## config.mk

```make
export PLATFORM = asap7
export DESIGN_NAME = pnc_stmc_dispatch_unit_flat
export DESIGN_NICKNAME = d
export VERILOG_FILES = /design/src/rtl/pnc_stmc_dispatch_if.sv /design/src/rtl/pnc_stmc_dispatch_unit.sv /design/src/flat_wrapper.sv
export SDC_FILE = /design/constraint.sdc
export NUM_CORES = 1
export LEC_CHECK = 0
export BUFFER_PORTS_ARGS = -buffer_cell BUFx2_ASAP7_75t_R
export CAP_MARGIN = 20
export CORE_MARGIN = 1
export CORE_UTILIZATION = 35
export CORNER = BC
export CTS_CLUSTER_DIAMETER = 20
export DETAILED_ROUTE_END_ITERATION = 10
export SYNTH_ARGS = -nofsm -noshare
export SYNTH_HDL_FRONTEND = slang
export SYNTH_HIERARCHICAL = 1
export SYNTH_MINIMUM_KEEP_SIZE = 0
export SYNTH_SLANG_ARGS = --single-unit
```

## constraint.sdc

```tcl
# times in ps, capacitances in fF
create_clock -name clk -period 160 [get_ports clk]
set_clock_uncertainty 15 [all_clocks]
set_input_delay 16 -clock clk [delete_from_list [all_inputs] [get_ports clk]]
set_output_delay 16 -clock clk [all_outputs]
set_load 0.5 [all_outputs]
```

## src/rtl/pnc_stmc_dispatch_if.sv

```systemverilog
// Packet-in / destination-beat-out handshake bundle for the PNC STMC dispatcher.
// master = packet source and beat sink, slave = dispatcher.
interface pnc_stmc_dispatch_if #(
  parameter int SLOT_W    = 7,
  parameter int NUM_SLOTS = 2
);
  localparam int PKT_W = 2 + NUM_SLOTS*SLOT_W;

  logic              in_valid;
  logic              in_ready;
  logic [PKT_W-1:0]  in_pkt;
  logic              out_valid;
  logic              out_ready;
  logic [SLOT_W-1:0] out_slot;
  logic [1:0]        out_kind;
  logic              out_last;

  modport master (
    output in_valid, in_pkt, out_ready,
    input  in_ready, out_valid, out_slot, out_kind, out_last
  );
  modport slave (
    input  in_valid, in_pkt, out_ready,
    output in_ready, out_valid, out_slot, out_kind, out_last
  );
endinterface

```

## src/rtl/pnc_stmc_dispatch_unit.sv

```systemverilog
// Spike/param packet dispatcher: one beat per valid destination slot, ascending order.
// Optional feature macro: PNC_STMC_DROP_CNT_EN (adds saturating null-packet drop_cnt).
module pnc_stmc_slot_lane #(
  parameter int SLOT_W = 7
) (
  input  logic [SLOT_W-1:0] slot_in,
  input  logic [SLOT_W-1:0] slot_q,
  input  logic              sel,
  output logic              nz,
  output logic [SLOT_W-1:0] gated
);
  assign nz    = |slot_in;
  assign gated = sel ? slot_q : '0;
endmodule

module pnc_stmc_dispatch_unit #(
  parameter int SLOT_W    = 7,
  parameter int NUM_SLOTS = 2
) (
  input  logic                   clk,
  input  logic                   rst,
  pnc_stmc_dispatch_if.slave     bus,
  output logic [1:0]             ctrl,
  output logic                   busy
`ifdef PNC_STMC_DROP_CNT_EN
  , output logic [15:0]          drop_cnt
`endif
);
  localparam int PKT_W = 2 + NUM_SLOTS*SLOT_W;
  localparam logic [NUM_SLOTS-1:0] ONE = NUM_SLOTS'(1);

  typedef enum logic {IDLE, EMIT} state_t;
  state_t state, state_d;

  logic [NUM_SLOTS-1:0][SLOT_W-1:0] slots_in, slots_q, gated;
  logic [NUM_SLOTS-1:0]             nz, mask_q, mask_d, sel;
  logic [1:0]                       kind_q, kind_d, ctrl_d;
  logic                             accept, multi;

  assign slots_in = bus.in_pkt[NUM_SLOTS*SLOT_W-1:0];
  // One-hot of the lowest remaining destination; drives the output mux.
  assign sel      = mask_q & (~mask_q + ONE);
  assign multi    = |(mask_q & (mask_q - ONE));

  for (genvar i = 0; i < NUM_SLOTS; i++) begin : g_lane
    pnc_stmc_slot_lane #(.SLOT_W(SLOT_W)) u_lane (
      .slot_in (slots_in[i]),
      .slot_q  (slots_q[i]),
      .sel     (sel[i]),
      .nz      (nz[i]),
      .gated   (gated[i])
    );
  end

  always_comb begin
    bus.out_slot = '0;
    for (int i = 0; i < NUM_SLOTS; i++) bus.out_slot = bus.out_slot | gated[i];
  end

  assign bus.out_kind = busy ? kind_q : 2'b00;
  assign bus.out_last = busy && !multi;

  always_comb begin
    state_d       = state;
    mask_d        = mask_q;
    kind_d        = kind_q;
    ctrl_d        = ctrl;
    accept        = 1'b0;
    bus.in_ready  = 1'b0;
    bus.out_valid = 1'b0;
    busy          = 1'b0;
    case (state)
      IDLE: begin
        bus.in_ready = 1'b1;
        if (bus.in_valid) begin
          accept = 1'b1;
          // param/richclub always route to slot 0, even a null slot 0.
          if (bus.in_pkt[PKT_W-1]) begin
            mask_d = ONE; kind_d = 2'b01; ctrl_d = 2'b01; state_d = EMIT;
          end else if (bus.in_pkt[PKT_W-2]) begin
            mask_d = ONE; kind_d = 2'b10; ctrl_d = 2'b01; state_d = EMIT;
          end else if (|nz) begin
            mask_d  = nz;
            kind_d  = 2'b11;
            ctrl_d  = |(nz & (nz - ONE)) ? 2'b11 : 2'b01;
            state_d = EMIT;
          end else begin
            ctrl_d = 2'b00;
          end
        end
      end
      EMIT: begin
        bus.out_valid = 1'b1;
        busy          = 1'b1;
        if (bus.out_ready) begin
          mask_d = mask_q & ~sel;
          if (!multi) state_d = IDLE;
        end
      end
      default: state_d = IDLE;
    endcase
  end

  always_ff @(posedge clk) begin
    if (rst) state <= IDLE;
    else     state <= state_d;
  end

  always_ff @(posedge clk) begin
    if (rst) begin
      mask_q  <= '0;
      kind_q  <= 2'b00;
      slots_q <= '0;
      ctrl    <= 2'b10;
    end else begin
      mask_q <= mask_d;
      kind_q <= kind_d;
      ctrl   <= ctrl_d;
      if (accept) slots_q <= slots_in;
    end
  end

`ifdef PNC_STMC_DROP_CNT_EN
  always_ff @(posedge clk) begin
    if (rst)
      drop_cnt <= '0;
    else if (accept && ctrl_d == 2'b00 && drop_cnt != 16'hFFFF)
      drop_cnt <= drop_cnt + 16'd1;
  end
`endif
endmodule

```

## src/flat_wrapper.sv

```systemverilog
// flat-port wrapper written by rule: the top's interface ports become plain ports
module pnc_stmc_dispatch_unit_flat 
#(
  parameter int SLOT_W    = 7,
  parameter int NUM_SLOTS = 2
)
  (clk, rst, ctrl, busy, bus_in_valid, bus_in_pkt, bus_out_ready, bus_in_ready, bus_out_valid, bus_out_slot, bus_out_kind, bus_out_last);
  pnc_stmc_dispatch_if #(.SLOT_W(SLOT_W), .NUM_SLOTS(NUM_SLOTS)) bus_i ();
  input  logic clk;
  input  logic rst;
  output logic [1:0] ctrl;
  output logic busy;
  input wire logic [$bits(bus_i.in_valid)-1:0] bus_in_valid;
  input wire logic [$bits(bus_i.in_pkt)-1:0] bus_in_pkt;
  input wire logic [$bits(bus_i.out_ready)-1:0] bus_out_ready;
  output wire logic [$bits(bus_i.in_ready)-1:0] bus_in_ready;
  output wire logic [$bits(bus_i.out_valid)-1:0] bus_out_valid;
  output wire logic [$bits(bus_i.out_slot)-1:0] bus_out_slot;
  output wire logic [$bits(bus_i.out_kind)-1:0] bus_out_kind;
  output wire logic [$bits(bus_i.out_last)-1:0] bus_out_last;
  assign bus_i.in_valid = bus_in_valid;
  assign bus_i.in_pkt = bus_in_pkt;
  assign bus_i.out_ready = bus_out_ready;
  assign bus_in_ready = bus_i.in_ready;
  assign bus_out_valid = bus_i.out_valid;
  assign bus_out_slot = bus_i.out_slot;
  assign bus_out_kind = bus_i.out_kind;
  assign bus_out_last = bus_i.out_last;
  pnc_stmc_dispatch_unit #(.SLOT_W(SLOT_W), .NUM_SLOTS(NUM_SLOTS)) u_core (.clk(clk), .rst(rst), .bus(bus_i), .ctrl(ctrl), .busy(busy));
endmodule
```

# Yosys cells after proc, flatten, opt, wreduce, memory -nomap -nowiden
# Index checks and enable logic that the tools add are counted.
[word_totals]
reg_bits = 21
input_bits = 20
output_inout_bits = 15
word_cells = 58
[classes]
add_sub_neg = 3
eq_ne = 3
muxes = 27
bitwise = 8
reduce_logical = 11
[op_table]
columns = ["op", "n"]
rows = [
  ["$mux 2", 13],
  ["$mux 7", 2],
  ["$reduce_or 14->1", 1],
  ["$reduce_or 7->1", 2],
  ["$mux 1", 10],
  ["$and 2x2->2", 4],
  ["$or 7x7->7", 1],
  ["$reduce_and 3->1", 2],
  ["$ne 2x2->1 const B", 2],
  ["$ne 4x3->1 const B", 1],
  ["$not 2->2", 2],
  ["$pmux 2 s2", 1],
  ["$reduce_or 2->1", 2],
  ["$sub 2x1->2 const B", 2],
  ["$reduce_bool 3->1", 1],
  ["$add 2x1->2 const B", 1],
  ["$pmux 1 s2", 1],
  ["$reduce_and 2->1", 1],
  ["$logic_and 1x1->1", 1],
  ["$logic_not 1->1", 1],
  ["$not 1->1", 1],
]

# Logic depth before layout (Yosys ltp)
# Gate-level depths: netlist of the first run.
[logic_depth]
depth_word = 8
mapped_depth = 5
mapped_depth_nobuf = 5

# Hierarchy
# The synthesis of the first run kept the hierarchy.
[modules_own_cells]
columns = ["mod", "n_inst", "cells_per_inst", "area_per_inst_um2", "seq_area_each_um2"]
rows = [
  ["pnc_stmc_dispatch_unit", 1, 113, 14.420, 6.124],
  ["pnc_stmc_slot_lane", 2, 9, 0.816, 0.000],
]

# Worst setup path after synthesis of the first run
# Ideal clock, no wire load.
[synth_timing]
path_type = "input-to-reg"
from = "input bus_in_pkt[13]"
to = "register u_core.kind_q[1]"
setup_time_ps = 10.1
arrival_ps = 149.4
required_time_ps = 134.9
slack_ps = -14.5
stages = 5
n_path_buf = 0
path_cell_list = "OR4x1 > OR4x1 > OR4x1 > AO21x1 > OA211x2"
[synth_via]
elab_chain_cells = 3
[synth_rtl]
columns = ["item", "line_no", "rtl"]
rows = [
  ["start, declared", "flat_wrapper.sv:14", "input wire logic [$bits(bus_i.in_pkt)-1:0] bus_in_pkt;"],
  ["$reduce_or 14->1", "pnc_stmc_dispatch_unit.sv:82", "end else if (|nz) begin"],
  ["$reduce_bool 3->1 (no line)", "-", ""],
  ["$reduce_and 3->1 (no line)", "-", ""],
  ["end signal, assigned", "pnc_stmc_dispatch_unit.sv:117", "kind_q <= kind_d;"],
  ["end, declared", "pnc_stmc_dispatch_unit.sv:37", "logic [1:0] kind_q, kind_d, ctrl_d;"],
]
# Every way passes these cells.
# A chain may end at the register's enable or synchronous reset.

==> qor.yml, run 1 <==
status: "finished with violations"
violations: "setup timing"
relSlewSlack: 0.803
crit_family: "flip-flops"
ant_nets: 0
arrival_ps: 153
crit_cells: 4
r2r_setup_slack_ps: 3
drv_cap: 0
drive_gt1_frac: 0.668
vias: 1305
syn_inst: 131
yosys.area.top_type: "DFFHQNx1"
syn-num-nets: 151
clock_latency_ps: 34
area_growth_pct: 35.6
p_leak_nw: 14.4
dp_hpwl_um: 253
ys_seq_area_frac: 0.381
synthFlopType: "DFFHQNx1"
numPortBuffers: 34
ys_seq_elements: 21
worst_pin_slew_ps: 63.2
min_delay_path_depth: 3
cts_tree: "built"
yosys_warnings: 35
synth_common_cells: "OR2x2 (23), INVx1 (22), DFFHQNx1 (21), AND2x2 (16), OA211x2 (15)"
cts_max_path_buffers: 2
grt_use_total: 0.0567
rows: 24
hold_ws_ps: 1.87
required_ps: 129
cp_slowest_cell: "DFFHQNx2"
setup_viol: 8
io_pins: 35
m2Wirelength_um: 129
postPlaceCellArea_um2: 19.8
totalWireLength_um: 339
ir_worst_vdd_uv: 3880
grt_pass1_wl_um: 554
synthesis.area_um2: 16.1
r2r-start: "u_core/state"
die_h_um: 8.77
fin_cells: 235
r2r-end: "u_core/mask_q[0]"
fin_ws_ps: -23.8
synth_most_common_cell: "OR2x2"
max_freq_mhz: 5440
globalRouteOverflowTotal: 0
cp_num_buf_inv: 1
min_period_over_period: 1.15
antennaDiodeCount: 0
die_x_um: 8.77
drv_slew: 0
route.m3.wl_um: 156
grt_start_max_net_pins: 18
postSynthAreaPerCell_um2: 0.123
rsz0062_at_grt: "yes"
cts.sinks: 21
post-synth-top-area-fraction: 0.381
place_congestion: 0.486
worstHoldEndpoint: "u_core/slots_q[5]"
slowest_delay_ps: 52
critPathMaxFanout: 7
worst-setup-path-type: "register to primary output"
synth.top_cells.by_area: "DFFHQNx1 (38%), OR2x2 (13%), OA211x2 (11%), AND2x2 (8.7%), INVx1 (6.0%)"
synth_cell_types: 23
cts_root_buffer: "BUFx2"
startpoint_type: "register"
drt_first_pass_iters: 2
wl_per_cell_um: 1.44
drtIter0Drc: 35
path_clk_slew_ps: 27
worstSetupEndpointType: "primary output"
core-area_um2: 43.4
grt_pass1_vias: 1282
min_period_ps: 184
synth-async-reset-ratio: 0
place_inst: 212
crit_chain: "AND2x4 -> AND2x2 -> OR2x2 -> BUFx2"
viasPerCell: 5.55
hold_violations: 0
cts_buffers: 3
holdCritStartpoint: "bus_in_pkt[5]"
powerDensity_mw_per_mm2: 20400
r2r_cells: 5
initial_core_util: 0.370
drc_errors: 0
hold_class: "input pin to register"
htreeDepth: 1
m4_length_um: 31
fin_nets: 208
die_area_um2: 76.9
finalInstanceArea_um2: 21.8
routing by layer:
| layer | track usage | up-vias | share of wire |
|---|---|---|---|
| M1 | - | 540 | - |
| M2 | 0.120 | 657 | 0.38 |
| M3 | 0.109 | 83 | 0.46 |
| M4 | 0.0188 | 25 | 0.091 |
| M5 | 0.0292 | 0 | 0.062 |
| M6 | 0 | 0 | 0 |
| M7 | 0 | - | 0 |
flip-flops by register name, indices dropped and copies added (netlist names):
name	count
u_core/state	1
u_core/mask_q	2
u_core/ctrl	2
u_core/slots_q	14
u_core/kind_q	2
logic make-up (layout without fill, tap and decap cells):
group / count (synthesis) / count (layout) / synth area share
flip-flops: 21 / 21 / 0.381
buffers and inverters: 29 / 85 / 0.102
AO/OA/AOI/OAI: 28 / 28 / 0.213
AND/OR/NAND/NOR: 53 / 53 / 0.304
worst register-to-register path, delay by kind of cell, from the launching register on:
| kind | cells | stage delay [ps] |
|---|---|---|
| and+or+nand+nor | 1 | 21 |
| AOI/OAI and AO/OA | 2 | 40 |
| buffers and inverters | 2 | 34 |
| DFF | 1 | 44 |
stage by stage:
stage,util,setup TNS (ps),setup WS [ps],power (mW)
after detailed placement,0.455,-132,-27.7,0.339
after global routing,0.502,-209,-27.5,0.457
after floorplan,-,-33.7,-11.2,0.310
after CTS,0.487,-185,-25.6,0.440
final,0.502,-173,-23.8,0.445
after global placement,0.455,-115,-24.9,0.338
final cells by class:
| type | count | area [um2] |
|---|---|---|
| sequential | 21 | 6.14 |
| clock buffer | 4 | 0.292 |
| fill | 242 | 21.6 |
| timing repair buffer | 58 | 4.53 |
| tap | 48 | 1.40 |
| multi-input combinational | 81 | 8.35 |
| inverter | 23 | 1.05 |
timing repair:
item,CTS,global route
hold buffers,10,0
pin swaps,1,1
setup buffers,2,7
endpoints found under the hold margin,7,0
endpoints found under the setup margin,12,10
gates resized for setup,6,2
cell usage in the layout, fill, tap and decap left out, types with 3 or more instances in the layout:
master / netlist / routed
AND2x2: 16 / 15
AO21x1: 4 / 4
AOI21x1: 3 / 3
BUFx2: 2 / 45
BUFx3: 2 / 16
DFFHQNx1: 21 / 20
INVx1: 22 / 20
INVx2: 1 / 3
NOR2x1: 3 / 3
OA211x2: 15 / 15
OR2x2: 23 / 23
OR4x1: 5 / 5
power by group:
group	total [mW]	leakage [nW]	internal, mW	switching, mW
registers	0.225	3.39	0.217	0.00758
logic	0.126	10.9	0.0726	0.0531
clock network	0.0947	0.174	0.0336	0.0612
total	0.445	14.4	0.323	0.122
worst max path at each step:
stage	startpoint	endpoint
after floorplan	bus_in_pkt[13]	u_core/kind_q[1]
after global placement	bus_in_pkt[6]	u_core/kind_q[1]
after detailed placement	bus_in_pkt[6]	u_core/kind_q[1]
after CTS	u_core/mask_q[0]	bus_out_slot[4]
after global routing	u_core/mask_q[0]	bus_out_slot[4]
final	u_core/mask_q[0]	bus_out_slot[4]
Power figures use the tool's default switching activity.
==> run 2, diff against run 1 <==
Clock period 160 ps to 210 ps, I/O delays scaled along.
==> qor.yml, run 2 (synthesis gave the netlist of run 1 again) <==
status: "complete, no violations"
grt_pass1_wl_um: 524  # -5.4%
antennaDiodeCount: 0  # unchanged
min_period_ps: 195
grt_start_max_net_pins: 20  # +2
hold_violations: 0  # unchanged
required_ps: 174  # +45 ps
die_area_um2: 76.9  # unchanged
crit_end: "bus_out_slot[1]"
min_period_over_period: 0.930
grt_use_total: 0.0532  # -0.00348
critPathMaxFanout: 7  # unchanged
ir_worst_vdd_uv: 3070  # -21%
cp_slowest_cell: "DFFHQNx1"
finalInstanceArea_um2: 20.5  # -5.8%
powerDensity_mw_per_mm2: 17300  # -15%
arrival_ps: 159  # +6 ps
rsz0062_at_grt: "no"
worstSetupEndpointType: "primary output"
cts.sinks: 21  # unchanged
drtIter0Drc: 22  # -37%
regArea_um2: 6.12  # -0.24%
r2r-start: "u_core/state"
die_h_um: 8.77  # unchanged
core-area_um2: 43.4  # unchanged
cts_buffers: 3  # unchanged
slowest_delay_ps: 44  # -8 ps
r2r_cells: 5  # unchanged
totalWireLength_um: 316  # -6.8%
die_x_um: 8.77  # unchanged
cts_max_path_buffers: 2  # unchanged
place_congestion: 0.499  # +2.7%
area_growth_pct: 27.8
worst_pin_slew_ps: 58.4  # -4.84 ps
cts_root_buffer: "BUFx2"
combPwrFrac: 0.236  # -0.047
startpoint_type: "register"
drv_cap: 0  # unchanged
io_pins: 35  # unchanged
p_int_mw: 0.264  # -18%
p_seq_frac: 0.481  # -0.024
crit_chain: "INVx1 -> AND2x2 -> AND2x2 -> OR2x2 -> BUFx2"
mostFrequentLayoutCells: "BUFx2 (46), OR2x2 (23), INVx1 (22)"
path_clk_slew_ps: 26  # about the same
worst-setup-path-type: "register to primary output"
drive_gt1_frac: 0.624  # -0.0442
fin_setup_tns_ps: 0  # +173 ps
numPortBuffers: 34  # unchanged
ant_nets: 0  # unchanged
p_leak_nw: 12.8  # -11%
drt_first_pass_iters: 3  # +1
vias: 1215  # -6.9%
drc_errors: 0  # unchanged
globalRouteOverflowTotal: 0  # unchanged
relSlewSlack: 0.818  # +0.0151
regMostFlops: "u_core/slots_q"
final_common_cell: "BUFx2"
max_freq_mhz: 5120
postPlaceCellArea_um2: 19.4  # -1.8%
largest_register_ffs: 14  # unchanged
setup_viol: 0  # -8
multiInputGateArea_um2: 8.30  # -0.70%
cts_tree: "built"
rows: 24  # unchanged
grt_pass1_vias: 1221  # -4.8%
clock_latency_ps: 34  # about the same
sw_frac_of_total: 0.258  # -0.0161
r2r-end: "u_core/mask_q[0]"
drv_slew: 0  # unchanged
num-fill-cells: 257  # +6.2%
fin_nets: 194  # -6.7%
path_common_cell: "AND2x2"
hold_ws_ps: 4.29  # +2.42 ps
p_switching_mw: 0.0915  # -25%
initial_core_util: 0.370  # unchanged
r2r_setup_slack_ps: 51  # +48 ps
crit_start: "u_core/mask_q[1]"
htreeDepth: 1  # unchanged
wl_per_cell_um: 1.43  # -0.88%
viasPerCell: 5.50  # -1.0%
dp_hpwl_um: 244  # -3.8%
p_clk_frac: 0.282  # +0.069
post_cts_resize_count: 0  # -6
hold_class: "input pin to register"
## run 2: how the worst min path moves through the flow
stage	cells after the start	to	slack, ps	startpoint
3_3_place_gp	2	u_core/ctrl[0]	23	rst
3_5_place_dp	2	u_core/state	23	rst
4_1_cts	4	u_core/ctrl[0]	4	bus_in_valid
6_report	4	u_core/ctrl[0]	4	bus_in_valid
5_1_grt	3	u_core/slots_q[9]	4	bus_in_pkt[9]
2_1_floorplan	2	u_core/mask_q[1]	14	bus_out_ready
## run 2: layout make-up
class                           instances  area share
Sequential cell                        21       0.299
Multi-Input combinational cell         81       0.404
Timing Repair Buffer                   44       0.157
Clock buffer                            4      0.0220
Tap cell                               48      0.0682
Inverter                               23      0.0498
## run 2: critical path: cells and delay by family, from the launching register on
kind | cells | cell delay, ps
buffers and inverters | 2 | 24
and+or+nand+nor | 3 | 55
DFF | 1 | 44
## run 2: what timing repair did
| item | in CTS | in global routing |
|---|---|---|
| hold buffers | 9 | 0 |
| setup buffers | 0 | 0 |
| endpoints found under the setup margin | 0 | 0 |
| endpoints found under the hold margin | 7 | 0 |
## run 2: through the flow
stage,total power [mW],std cells,setup WS (ps),util
2_1_floorplan,0.237,131,30.5,-
3_3_place_gp,0.256,208,13.1,0.447
3_5_place_dp,0.257,208,10.9,0.447
4_1_cts,0.357,221,14.0,0.473
5_1_grt,0.366,221,9.81,0.473
6_report,0.355,221,14.8,0.473
## run 2: per-layer routing
layer / vias to the layer above / track usage / wire (um)
M1: 512 / - / -
M2: 624 / 0.107 / 130
M3: 55 / 0.107 / 144
M4: 24 / 0.0198 / 20
M5: 0 / 0.0247 / 20
M6: 0 / 0 / 0
M7: - / 0 / 0
## run 2: power by group through the flow
stage	clock (mW)	combinational (mW)	sequential [mW]
6_report	0.100	0.0840	0.171
3_3_place_gp	0	0.0796	0.177
5_1_grt	0.106	0.0884	0.172
4_1_cts	0.101	0.0845	0.171
2_1_floorplan	0	0.0609	0.176
3_5_place_dp	0	0.0800	0.177
